This design was run with modified .lib files in place of the original ASAP7 PDK's. Gate delays, capacitances and power were changed (see the excerpt below), so these are not the results of the original ASAP7. The PDK's .lef, .gds and wire RC files are unchanged.

--- src/rtl/freq_meter.sv ---
// Half-period meter for toggle-divider square waves: counts clk cycles between sig_in edges.
// Optional FREQ_METER_SYNC_EN adds a two-flop input synchronizer for asynchronous sources.
module freq_meter #(
  parameter int unsigned WIDTH = 27
) (
  input  logic             clk,
  input  logic             rst,
  input  logic             en,
  input  logic             sig_in,
  output logic [WIDTH-1:0] half_period,
  output logic             valid,
  output logic             locked,
  output logic             stalled
);

  localparam logic [WIDTH-1:0] CNT_MAX = '1;

  typedef enum logic {
    ARM,
    MEASURE
  } state_e;

  state_e           state_q;
  logic [WIDTH-1:0] cnt_q;
  logic [WIDTH-1:0] cnt_d;
  logic [WIDTH-1:0] half_period_q;
  logic             have_prev_q;
  logic             valid_q;
  logic             locked_q;
  logic             stalled_q;
  logic             sig_s;
  logic             sig_d_q;
  logic             sig_edge;

`ifdef FREQ_METER_SYNC_EN
  logic [1:0] sync_q;

  always_ff @(posedge clk) begin
    if (rst) begin
      sync_q <= 2'b00;
    end else begin
      sync_q <= {sync_q[0], sig_in};
    end
  end

  assign sig_s = sync_q[1];
`else
  assign sig_s = sig_in;
`endif

  // Both polarities of the conditioned input count as an edge.
  always_ff @(posedge clk) begin
    if (rst) begin
      sig_d_q <= 1'b0;
    end else begin
      sig_d_q <= sig_s;
    end
  end

  assign sig_edge = sig_s ^ sig_d_q;
  assign cnt_d    = cnt_q + WIDTH'(1);

  // Measurement FSM; an edge takes priority over saturation in the same cycle.
  always_ff @(posedge clk) begin
    if (rst) begin
      state_q       <= ARM;
      cnt_q         <= '0;
      half_period_q <= '0;
      have_prev_q   <= 1'b0;
      valid_q       <= 1'b0;
      locked_q      <= 1'b0;
      stalled_q     <= 1'b0;
    end else begin
      valid_q <= 1'b0;
      if (!en) begin
        state_q     <= ARM;
        cnt_q       <= '0;
        locked_q    <= 1'b0;
        have_prev_q <= 1'b0;
      end else begin
        case (state_q)
          ARM: begin
            if (sig_edge) begin
              cnt_q   <= '0;
              state_q <= MEASURE;
            end
          end
          MEASURE: begin
            if (sig_edge) begin
              half_period_q <= cnt_q;
              valid_q       <= 1'b1;
              cnt_q         <= '0;
              stalled_q     <= 1'b0;
              locked_q      <= have_prev_q && (cnt_q == half_period_q);
              have_prev_q   <= 1'b1;
            end else if (cnt_q == CNT_MAX) begin
              stalled_q   <= 1'b1;
              locked_q    <= 1'b0;
              have_prev_q <= 1'b0;
              cnt_q       <= '0;
              state_q     <= ARM;
            end else begin
              cnt_q <= cnt_d;
            end
          end
          default: begin
            state_q <= ARM;
            cnt_q   <= '0;
          end
        endcase
      end
    end
  end

  assign half_period = half_period_q;
  assign valid       = valid_q;
  assign locked      = locked_q;
  assign stalled     = stalled_q;

endmodule

--- config.mk ---
export PLATFORM = asap7
export DESIGN_NAME = freq_meter
export DESIGN_NICKNAME = d
export VERILOG_FILES = /design/src/rtl/freq_meter.sv
export SDC_FILE = /design/constraint.sdc
export NUM_CORES = 1
export LEC_CHECK = 0
export BUFFER_PORTS_ARGS = -buffer_cell BUFx2_ASAP7_75t_R
export CORE_MARGIN = 1.2
export CORE_UTILIZATION = 50
export CORNER = TC
export DETAILED_ROUTE_END_ITERATION = 10
export GPL_TIMING_DRIVEN = 0
export HOLD_SLACK_MARGIN = 12.0
export MAX_ROUTING_LAYER = M5
export PLACE_DENSITY_LB_ADDON = 0.1
export SLEW_MARGIN = 20
export SYNTH_ARGS = -nofsm -noshare
export SYNTH_HDL_FRONTEND = slang
export SYNTH_SLANG_ARGS = --single-unit
export TC_NLDM_LIB_FILES = /design/modified/asap7sc7p5t_AO_RVT_TT_nldm_211120.lib /design/modified/asap7sc7p5t_INVBUF_RVT_TT_nldm_220122.lib /design/modified/asap7sc7p5t_OA_RVT_TT_nldm_211120.lib /design/modified/asap7sc7p5t_SIMPLE_RVT_TT_nldm_211120.lib /design/modified/asap7sc7p5t_SEQ_RVT_TT_nldm_220123.lib
export TNS_END_PERCENT = 30
--- constraint.sdc ---
# times in ps, capacitances in fF
create_clock -name clk -period 1650 [get_ports clk]
set_input_delay 82.5 -clock clk [delete_from_list [all_inputs] [get_ports clk]]
set_output_delay 82.5 -clock clk [all_outputs]
set_load 0.5 [all_outputs]
--- asap7_excerpts/config.mk ---
# Excerpt of asap7/config.mk
# The design's config.mk overrides what is set with ?=.
export DONT_USE_CELLS          = *x1p*_ASAP7* *xp*_ASAP7*
export DONT_USE_CELLS          += SDF* ICG*
export PLACE_DENSITY ?= 0.60
export MIN_ROUTING_LAYER       ?= M2
export MIN_CLK_ROUTING_LAYER   ?= M4
export MAX_ROUTING_LAYER       ?= M7
--- asap7_excerpts/tech.lef ---
# Excerpt of asap7/lef/asap7_tech_1x_201209.lef
LAYER M2
  TYPE ROUTING ;
  DIRECTION HORIZONTAL ;
  WIDTH 0.018 ;
  PITCH 0.045 0.036 ;
END M2
LAYER M3
  TYPE ROUTING ;
  DIRECTION VERTICAL ;
  PITCH 0.036 ;
  WIDTH 0.018 ;
END M3
LAYER M4
  TYPE ROUTING ;
  DIRECTION HORIZONTAL ;
  PITCH 0.048 ;
  WIDTH 0.024 ;
END M4
LAYER M5
  TYPE ROUTING ;
  DIRECTION VERTICAL ;
  PITCH 0.048 ;
  WIDTH 0.024 ;
END M5
LAYER M6
  TYPE ROUTING ;
  DIRECTION HORIZONTAL ;
  PITCH 0.064 ;
  WIDTH 0.032 ;
END M6
LAYER M7
  TYPE ROUTING ;
  DIRECTION VERTICAL ;
  PITCH 0.064 ;
  WIDTH 0.032 ;
  TYPE ROUTING ;
  DIRECTION VERTICAL ;
END M7
# Excerpt of asap7/lef/asap7sc7p5t_28_R_1x_220121a.lef
SITE asap7sc7p5t
  CLASS CORE ;
  SIZE 0.054 BY 0.270 ;
END asap7sc7p5t
--- asap7_excerpts/setRC.tcl ---
# Excerpt of asap7/setRC.tcl
# kohm/um and fF/um, for estimates until the routed wires are extracted.
set_layer_rc -layer M2 -resistance 4.62311E-02 -capacitance 1.84542E-01
set_layer_rc -layer M3 -resistance 3.63251E-02 -capacitance 1.53955E-01
set_layer_rc -layer M4 -resistance 2.03083E-02 -capacitance 1.89434E-01
set_layer_rc -layer M5 -resistance 1.93005E-02 -capacitance 1.71593E-01
set_layer_rc -layer M6 -resistance 1.18619E-02 -capacitance 1.76146E-01
set_layer_rc -layer M7 -resistance 1.25311E-02 -capacitance 1.47030E-01
set_wire_rc -signal -resistance 3.23151E-02 -capacitance 1.73323E-01
set_wire_rc -clock -resistance 5.13971E-02 -capacitance 1.44549E-01
--- asap7_excerpts/modified/cells.lib ---
/* modified .lib: these are not the original PDK's values */
/* Excerpt of the modified library that the flow read. It holds, for a selection of cell families,
   the type with the most total area after synthesis. It also covers part of the worst setup path
   after synthesis. Delay tables are given for some arcs of that path, cut to the rows and columns
   near its slews and loads. The other tables are samples, cut to their first index points. All
   files have the units and conditions of the first. Other cells, attributes and tables are omitted.
   */
/* /design/modified/asap7sc7p5t_AO_RVT_TT_nldm_211120.lib (modified) */
library (asap7sc7p5t_AO_RVT_TT_nldm_211120) {
  delay_model : table_lookup;
  capacitive_load_unit (1,ff);
  leakage_power_unit : "1pW";
  time_unit : "1ps";
  voltage_unit : "1V";
  nom_voltage : 0.7;
  lu_table_template (delay_template_7x7_x1) {
    variable_1 : input_net_transition;
    variable_2 : total_output_net_capacitance;
  }
  cell (AO21x1_ASAP7_75t_R) {
    area : 0.08748;
    leakage_power () {
      value : 152.88;
    }
    pin (Y) {
      direction : output;
      function : "(A1 * A2) + (B)";
      max_capacitance : 46.08;
      timing () {
        related_pin : "A1";
        timing_sense : positive_unate;
        timing_type : combinational;
        cell_rise (delay_template_7x7_x1) {
          index_1 ("5, 10, 20");
          index_2 ("0.72, 1.44");
          values ( \
            "18.3431, 21.9433", \
            "19.5619, 23.1604", \
            "21.8008, 25.4031" \
          );
        }
      }
    }
    pin (A1) {
      direction : input;
      capacitance : 0.67835;
    }
    pin (A2) {
      direction : input;
      capacitance : 0.695424;
    }
    pin (B) {
      direction : input;
      capacitance : 0.696299;
    }
  }
}
/* /design/modified/asap7sc7p5t_INVBUF_RVT_TT_nldm_220122.lib (modified) */
library (asap7sc7p5t_INVBUF_RVT_TT_nldm_211120) {
  lu_table_template (delay_template_7x7_x1) {
    variable_1 : input_net_transition;
    variable_2 : total_output_net_capacitance;
  }
  cell (BUFx2_ASAP7_75t_R) {
    area : 0.0729;
    leakage_power () {
      value : 226.467;
    }
    pin (Y) {
      direction : output;
      function : "A";
      max_capacitance : 92.16;
    }
    pin (A) {
      direction : input;
      capacitance : 0.758676;
    }
  }
  cell (BUFx3_ASAP7_75t_R) {
    area : 0.08748;
    pin (Y) {
      direction : output;
      function : "A";
      max_capacitance : 92.16;
      timing () {
        related_pin : "A";
        timing_sense : positive_unate;
        timing_type : combinational;
        cell_fall (delay_template_7x7_x1) {
          index_1 ("20, 40");
          index_2 ("5.76, 11.52");
          values ( \
            "53.1483, 65.5046", \
            "65.394, 78.1191" \
          );
        }
      }
    }
    pin (A) {
      direction : input;
      capacitance : 0.894018;
    }
  }
  cell (INVx1_ASAP7_75t_R) {
    area : 0.04374;
    leakage_power () {
      value : 60.3674;
    }
    pin (Y) {
      direction : output;
      function : "!A";
      max_capacitance : 46.08;
      timing () {
        related_pin : "A";
        timing_sense : negative_unate;
        timing_type : combinational;
        cell_rise (delay_template_7x7_x1) {
          index_1 ("5, 10");
          index_2 ("0.72, 1.44, 2.88");
          values ( \
            "8.08137, 11.5143, 18.2233", \
            "10.1783, 13.5906, 20.2561" \
          );
        }
      }
    }
    pin (A) {
      direction : input;
      capacitance : 0.880298;
    }
  }
}
/* /design/modified/asap7sc7p5t_OA_RVT_TT_nldm_211120.lib (modified) */
library (asap7sc7p5t_OA_RVT_TT_nldm_211120) {
  lu_table_template (delay_template_7x7_x1) {
    variable_1 : input_net_transition;
    variable_2 : total_output_net_capacitance;
  }
  power_lut_template (power_template_7x7_x1) {
    variable_1 : input_transition_time;
    variable_2 : total_output_net_capacitance;
  }
  cell (OA211x2_ASAP7_75t_R) {
    area : 0.11664;
    leakage_power () {
      value : 158.446;
    }
    pin (Y) {
      direction : output;
      function : "(A1 * B * C) + (A2 * B * C)";
      max_capacitance : 92.16;
      internal_power () {
        related_pin : "C";
        when : "(!A1 * A2 * B)";
        rise_power (power_template_7x7_x1) {
          index_1 ("5, 10, 20");
          index_2 ("1.44, 2.88, 5.76");
          values ( \
            "0.160557, 0.165831, 0.172569", \
            "0.158875, 0.164268, 0.171469", \
            "0.157678, 0.162657, 0.169425" \
          );
        }
      }
    }
    pin (A1) {
      direction : input;
      capacitance : 0.605234;
    }
    pin (A2) {
      direction : input;
      capacitance : 0.640966;
    }
    pin (B) {
      direction : input;
      capacitance : 0.488327;
    }
    pin (C) {
      direction : input;
      capacitance : 0.501523;
    }
  }
  cell (OA31x2_ASAP7_75t_R) {
    area : 0.2187;
    pin (Y) {
      direction : output;
      function : "(A1 * B1) + (A2 * B1) + (A3 * B1)";
      max_capacitance : 92.16;
      timing () {
        related_pin : "A3";
        timing_sense : positive_unate;
        timing_type : combinational;
        cell_fall (delay_template_7x7_x1) {
          index_1 ("20, 40");
          index_2 ("2.88, 5.76, 11.52, 23.04");
          values ( \
            "57.9091, 68.6783, 87.4665, 122.767", \
            "67.6142, 78.4811, 97.3631, 132.671" \
          );
        }
      }
    }
    pin (A1) {
      direction : input;
      capacitance : 1.09338;
    }
    pin (A2) {
      direction : input;
      capacitance : 1.09903;
    }
    pin (A3) {
      direction : input;
      capacitance : 1.31891;
    }
    pin (B1) {
      direction : input;
      capacitance : 0.622232;
    }
  }
}
/* /design/modified/asap7sc7p5t_SIMPLE_RVT_TT_nldm_211120.lib (modified) */
library (asap7sc7p5t_SIMPLE_RVT_TT_nldm_211120) {
  lu_table_template (delay_template_7x7_x1) {
    variable_1 : input_net_transition;
    variable_2 : total_output_net_capacitance;
  }
  power_lut_template (power_template_7x7_x1) {
    variable_1 : input_transition_time;
    variable_2 : total_output_net_capacitance;
  }
  cell (AND2x2_ASAP7_75t_R) {
    area : 0.08748;
    leakage_power () {
      value : 194.722;
    }
    pin (Y) {
      direction : output;
      function : "(A * B)";
      max_capacitance : 92.16;
      timing () {
        related_pin : "A";
        timing_sense : positive_unate;
        timing_type : combinational;
        cell_rise (delay_template_7x7_x1) {
          index_1 ("5, 10, 20");
          index_2 ("1.44, 2.88, 5.76");
          values ( \
            "21.9762, 26.0286, 33.0692", \
            "23.3461, 27.3862, 34.454", \
            "25.9569, 29.9901, 37.0399" \
          );
        }
      }
    }
    pin (A) {
      direction : input;
      capacitance : 0.589658;
    }
    pin (B) {
      direction : input;
      capacitance : 0.642113;
    }
  }
  cell (NAND2x1_ASAP7_75t_R) {
    area : 0.08748;
    leakage_power () {
      value : 84.849;
    }
    pin (Y) {
      direction : output;
      function : "(!A) + (!B)";
      max_capacitance : 46.08;
      internal_power () {
        related_pin : "B";
        rise_power (power_template_7x7_x1) {
          index_1 ("5, 10, 20");
          index_2 ("0.72, 1.44");
          values ( \
            "0.186139, 0.193544", \
            "0.178816, 0.184618", \
            "0.171572, 0.175986" \
          );
        }
      }
    }
    pin (A) {
      direction : input;
      capacitance : 1.04959;
    }
    pin (B) {
      direction : input;
      capacitance : 1.04975;
    }
  }
  cell (NAND2x2_ASAP7_75t_R) {
    area : 0.1458;
    pin (Y) {
      direction : output;
      function : "(!A) + (!B)";
      max_capacitance : 92.16;
      timing () {
        related_pin : "B";
        timing_sense : negative_unate;
        timing_type : combinational;
        cell_rise (delay_template_7x7_x1) {
          index_1 ("20, 40, 80");
          index_2 ("5.76, 11.52");
          values ( \
            "38.9904, 58.7353", \
            "51.4404, 71.8402", \
            "69.9552, 95.7648" \
          );
        }
      }
    }
    pin (A) {
      direction : input;
      capacitance : 2.03737;
    }
    pin (B) {
      direction : input;
      capacitance : 2.16189;
    }
  }
  cell (NOR2x1_ASAP7_75t_R) {
    area : 0.08748;
    leakage_power () {
      value : 110.785;
    }
    pin (Y) {
      direction : output;
      function : "(!A * !B)";
      max_capacitance : 46.08;
    }
    pin (A) {
      direction : input;
      capacitance : 1.23167;
    }
    pin (B) {
      direction : input;
      capacitance : 1.25113;
    }
  }
  cell (NOR3x1_ASAP7_75t_R) {
    area : 0.16038;
    pin (Y) {
      direction : output;
      function : "(!A * !B * !C)";
      max_capacitance : 46.08;
      timing () {
        related_pin : "C";
        timing_sense : negative_unate;
        timing_type : combinational;
        cell_fall (delay_template_7x7_x1) {
          index_1 ("80, 160, 320");
          index_2 ("0.72, 1.44, 2.88");
          values ( \
            "34.0828, 38.9003, 46.9545", \
            "46.9687, 53.3258, 63.9907", \
            "65.7822, 73.9476, 88.4072" \
          );
        }
      }
    }
    pin (A) {
      direction : input;
      capacitance : 1.61848;
    }
    pin (B) {
      direction : input;
      capacitance : 1.5722;
    }
    pin (C) {
      direction : input;
      capacitance : 1.5193;
    }
  }
  cell (OR3x1_ASAP7_75t_R) {
    area : 0.08748;
    leakage_power () {
      value : 122.495;
    }
    pin (Y) {
      direction : output;
      function : "(A) + (B) + (C)";
      max_capacitance : 46.08;
    }
    pin (A) {
      direction : input;
      capacitance : 0.798537;
    }
    pin (B) {
      direction : input;
      capacitance : 0.746634;
    }
    pin (C) {
      direction : input;
      capacitance : 0.74702;
    }
  }
  cell (OR5x1_ASAP7_75t_R) {
    area : 0.11664;
    pin (Y) {
      direction : output;
      function : "(A) + (B) + (C) + (D) + (E)";
      max_capacitance : 46.08;
      timing () {
        related_pin : "B";
        timing_sense : positive_unate;
        timing_type : combinational;
        cell_fall (delay_template_7x7_x1) {
          index_1 ("40, 80");
          index_2 ("1.44, 2.88");
          values ( \
            "71.1834, 81.0322", \
            "81.9594, 92.1807" \
          );
        }
      }
    }
    pin (A) {
      direction : input;
      capacitance : 0.697492;
    }
    pin (B) {
      direction : input;
      capacitance : 0.63405;
    }
    pin (C) {
      direction : input;
      capacitance : 0.631808;
    }
    pin (D) {
      direction : input;
      capacitance : 0.632659;
    }
    pin (E) {
      direction : input;
      capacitance : 0.683024;
    }
  }
  cell (XOR2x2_ASAP7_75t_R) {
    area : 0.16038;
    leakage_power () {
      value : 318.262;
    }
    pin (Y) {
      direction : output;
      function : "(A * !B) + (!A * B)";
      max_capacitance : 92.16;
      timing () {
        related_pin : "A";
        timing_sense : positive_unate;
        timing_type : combinational;
        when : "!B";
        cell_rise (delay_template_7x7_x1) {
          index_1 ("5, 10");
          index_2 ("1.44, 2.88");
          values ( \
            "27.1009, 31.697", \
            "28.5201, 33.1131" \
          );
        }
      }
    }
    pin (A) {
      direction : input;
      capacitance : 1.2063;
    }
    pin (B) {
      direction : input;
      capacitance : 1.27336;
    }
  }
}
/* /design/modified/asap7sc7p5t_SEQ_RVT_TT_nldm_220123.lib (modified) */
library (asap7sc7p5t_SEQ_RVT_TT_nldm_220123) {
  lu_table_template (delay_template_7x7) {
    variable_1 : input_net_transition;
    variable_2 : total_output_net_capacitance;
  }
  power_lut_template (passive_power_template_7x1) {
    variable_1 : input_transition_time;
  }
  cell (DFFHQNx1_ASAP7_75t_R) {
    area : 0.2916;
    leakage_power () {
      value : 222.845;
    }
    pin (QN) {
      direction : output;
      function : "IQN";
      max_capacitance : 46.08;
      timing () {
        related_pin : "CLK";
        timing_sense : non_unate;
        timing_type : rising_edge;
        cell_fall (delay_template_7x7) {
          index_1 ("5, 10, 20");
          index_2 ("2.88, 5.76, 11.52");
          values ( \
            "61.3027, 74.226, 95.6829", \
            "63.1104, 76.0342, 97.4858", \
            "66.5125, 79.4395, 100.899" \
          );
        }
      }
    }
    pin (CLK) {
      direction : input;
      capacitance : 0.507968;
      internal_power () {
        when : "(!D * !QN)";
        fall_power (passive_power_template_7x1) {
          index_1 ("5, 10");
          values ( \
            "0.522192, 0.519069" \
          );
        }
      }
    }
    pin (D) {
      direction : input;
      capacitance : 0.59794;
    }
    ff (IQN,IQNN) {
      clocked_on : "CLK";
      next_state : "!D";
    }
  }
}
Results with the modified .lib:
Cells and area after synthesis, for the excerpt's cell types
instances and area
  cell type                      count  area of all instances (sq um)
  DFFHQNx1                       60     17.496
  OA211x2                        31     3.616
  NAND2x1                        33     2.887
  XOR2x2                         16     2.566
  INVx1                          53     2.318
  AO21x1                         18     1.575
  OR3x1                          17     1.487
  BUFx2                          15     1.094
  AND2x2                         11     0.962
  OR5x1                          7      0.816
  NOR2x1                         7      0.612
  NOR3x1                         3      0.481
  NAND2x2                        2      0.292
  OA31x2                         1      0.219
  BUFx3                          2      0.175
  types not in the excerpt (14)  76     8.588
  all cells                      352    45.183

Slew, load and delay along the worst setup path after synthesis
OpenSTA, ideal clock, no wires.

launch
  kind = flip-flop to flip-flop
  launch clock arrival = 0.0 ps

arcs
  cell type  timing arc  edge in and out  input transition (ps)  load capacitance (fF)  arc delay (ps)  arrival at the output (ps)
  DFFHQNx1   CLK->QN     rise->fall       0.0                    4.89                   68.5            68.5
  OR5x1      D->Y        fall->fall       49.5                   0.89                   73.2            141.7
  BUFx3      A->Y        fall->fall       24.2                   7.65                   59.8            201.5
  OR5x1      B->Y        fall->fall       41.4                   2.06                   75.8            277.3
  OA31x2     A3->Y       fall->fall       35.5                   8.53                   85.4            362.7
  NAND2x2    B->Y        fall->rise       66.9                   11.36                  87.3            450.0
  NOR3x1     C->Y        rise->fall       108.9                  0.73                   38.8            488.7
  OA21x2     A2->Y       fall->fall       37.2                   0.59                   58.1            546.8

at the end point
  arrival time = 546.8 ps
  required time = 1641.7 ps
  path slack = 1094.9 ps

Results with the modified .lib:
==> metrics.md <==
| Metric | Value |
|---|---|
| Share of cells above drive strength 1 | 0.363 |
| Syn avg cell area | 0.128 um^2 |
| Slew HR | 0.577 |
| CP endpoint | cnt_q[8] |
| Die height | 11.9 um |
| Row cnt | 34 |
| Crit start category | flop |
| Vias/cell | 7.12 |
| Area of the mapped netlist | 45.2 um^2 |
| Hpwl dp | 748 um |
| Cells after synthesis | 352 |
| Synth cell types | 29 |
| Pre-antenna DRT Iters | 4 |
| # H-tree levels | 3 |
| Initial DRC Count | 120 |
| Worst reg2reg path depth | 7 |
| Final setup vio count | 0 |
| I/O pin total | 34 |
| Largest net degree at the start of global routing | 11 |
| Crit. End Element | flop |
| Reg clk slew, reported paths | 66 ps |
| Avg WL per Cell | 2.15 um |
| FILL cells | 475 |
| Layout area overhead | 13.9% |
| GRT Resource Usage Total | 0.117 |
| Final WL | 1020 um |
| Starting density of the core | 0.521 |
| Final hold violation count | 0 |
| VDD IR-drop max | 0.515 mV |
| Count leader, synth | DFFHQNx1 |
| Area occupied by multi-input gates | 24.1 um^2 |
| Clock skew | 14.2 ps |
| Total chip power | 0.0000846 W |
| Sequential fraction of the synthesis area | 0.387 |
| Crit path max fanout | 10 |
| Synth top area cells | DFFHQNx1 39%, OA211x2 8.0%, NAND2x1 6.4%, XOR2x2 5.7%, INVx1 5.1% |
| R2r startpoint | cnt_q[3] |
| Worst-skew pair later-pin latency | 149 ps |
| Fin crit period | 614 ps |
| Routed vias | 3369 |
| RR Endpoint | cnt_q[8] |
| Synth area leader | DFFHQNx1 |
| Post-CTS Setup Inserts | 0 |
| Final Slew Violations | 0 |
| Min-Delay Path Class | primary input to flop |
| Placed insts | 453 |
| Layout net count | 404 |
| Final Util | 0.593 |
| M4 WL | 91 um |
| Worst setup startpoint | cnt_q[3] |
| Vias in the first global route | 3096 |
| First-pass GRT wire length | 1560 um |
| Data arrival, critical path | 759 ps |
| GPL Wtd Cong | 0.652 |
| RSZ-0062 raised after global routing | false |
| CTS tree | done |
| Maximum clock insertion buffer count | 2 |
| Total length of routed M3 wires | 484 um |
| R2R Setup Slk | 1036 ps |
| Syn_nets | 356 |
| WS Path Type | flop to flop |
| Port buffer count | 33 |
| Cts hold-fix bufs | 4 |
| Non-Filler Instances | 473 |
| Root buf cell | BUFx2 |
| Die width | 11.9 um |
| Overall die area | 142 um^2 |
| Worst Max-Slew Pin Slew | 135 ps |
| Pleak | 57.9 nW |
| Residual DRC count | 0 |
| Final setup TNS | 0 ps |
| Place WS | 1056 ps |
| Setup ws final | 1036 ps |
| Outcome | finished, final reports clean |
| Post-cts sizing count | 0 |
| YS warnings | 1 |
| Register Area | 17.5 um^2 |
| Max Clock Freq | 1630 MHz |
| PD cells | 1640 nW/um^2 |
| Post-DRT Antenna Nets | 0 |
| Max cap viols | 0 |
| Core area | 86.8 um^2 |
| Share of the synthesized area in the top cell type | 0.387 |
| Total gr overflow | 0 |
| Synth async-reset ratio | 0 |
| Most used DFF post-synth | DFFHQNx1 |
| Total CTS buffers | 9 |
| Synthesized flop and latch total | 60 |
| Clock sinks | 60 |
| Wl on M2 | 405 um |
| Final period util | 0.372 |
| Post-synth top cells | 60 x DFFHQNx1, 53 x INVx1, 33 x NAND2x1 |
| # diodes | 0 |
| Worst path required time | 1795 ps |
## layout by cell type (no fill, tap or decap)
| cell | synthesis | routed |
|---|---|---|
| AO32x1 | 3 | 3 |
| AOI221x1 | 1 | 1 |
| AND2x2 | 11 | 11 |
| AOI21x1 | 2 | 2 |
| AO33x2 | 1 | 1 |
| AO22x1 | 9 | 9 |
| OAI21x1 | 14 | 14 |
| DFFHQNx1 | 60 | 60 |
| OR3x1 | 17 | 17 |
| OR2x2 | 8 | 8 |
| OR4x1 | 12 | 12 |
| AND3x1 | 10 | 10 |
| OA31x2 | 1 | 1 |
| AO21x1 | 18 | 18 |
| OR5x1 | 7 | 7 |
| NOR3x1 | 3 | 3 |
| NOR2x1 | 7 | 7 |
| NAND2x1 | 33 | 33 |
| NAND2x2 | 2 | 2 |
| AND4x1 | 2 | 2 |
| OA21x2 | 6 | 6 |
| XOR2x2 | 16 | 16 |
| AOI211x1 | 2 | 2 |
| BUFx10 | 0 | 2 |
| INVx1 | 53 | 53 |
| OA211x2 | 31 | 31 |
| AO221x1 | 5 | 5 |
| BUFx3 | 2 | 2 |
| BUFx4f | 0 | 3 |
| BUFx5 | 0 | 1 |
| BUFx2 | 15 | 62 |
| OA22x2 | 1 | 1 |
## how the worst min path moves through the flow
| stage | from | end | cells past startpoint |
|---|---|---|---|
| after CTS | en | cnt_q[9] | 3 |
| after global placement | stalled | stalled | 1 |
| after global routing | en | cnt_q[9] | 3 |
| final | en | cnt_q[9] | 3 |
| after detailed placement | stalled | stalled | 1 |
| after floorplan | stalled | stalled | 1 |
## power breakdown
part	internal [W]	switching (W)
sequential	0.0000400	0.000000946
combinational	0.00000414	0.00000551
clock	0.0000165	0.0000175
## cell families after synthesis
family,after synthesis,synth area share
compound gates,94,0.243
xor+xnor,16,0.0568
buf+inv,70,0.0794
flops,60,0.387
simple gates,112,0.233
## state kept, by name, indices dropped and copies added (netlist names)
| register | cells |
|---|---|
| stalled | 1 |
| state_q | 1 |
| valid | 1 |
| cnt_q | 27 |
| locked | 1 |
| half_period | 27 |
| have_prev_q | 1 |
| sig_d_q | 1 |
## metrics by stage
| stage | hold slack, ps | instance area, um^2 |
|---|---|---|
| 6_report | 19.3 | 51.5 |
| 5_1_grt | 13.3 | 51.5 |
| 4_1_cts | 16.6 | 51.5 |
| 3_5_place_dp | 68.7 | 49.6 |
| 3_3_place_gp | 66.3 | 49.6 |
| 2_1_floorplan | 62.5 | 45.2 |
## cell type report
cell class                 instances  area share
multi-input combinational        222       0.468
sequential                        60       0.340
timing repair buffer              37      0.0524
inverter                          53      0.0450
tap                               68      0.0385
clock buffer                      16      0.0312
buffer                            17      0.0246
## worst max-delay path: stages (launching register included)
cell      delay, ps
DFFHQNx1         91
OR5x1            75
BUFx3            62
OR5x1            81
OA31x2           91
NAND2x2         102
NOR3x1           44
OA21x2           61
## per-layer routing
layer  vias to the layer above  track usage  share of wire
M5                           0       0.0330          0.033
M3                         186        0.174           0.48
M1                        1323            -              -
M7                           -            -              0
M2                        1828        0.208           0.40
M6                           0            -              0
M4                          32       0.0204          0.090
No activity file was read; power rests on OpenSTA's default activity.
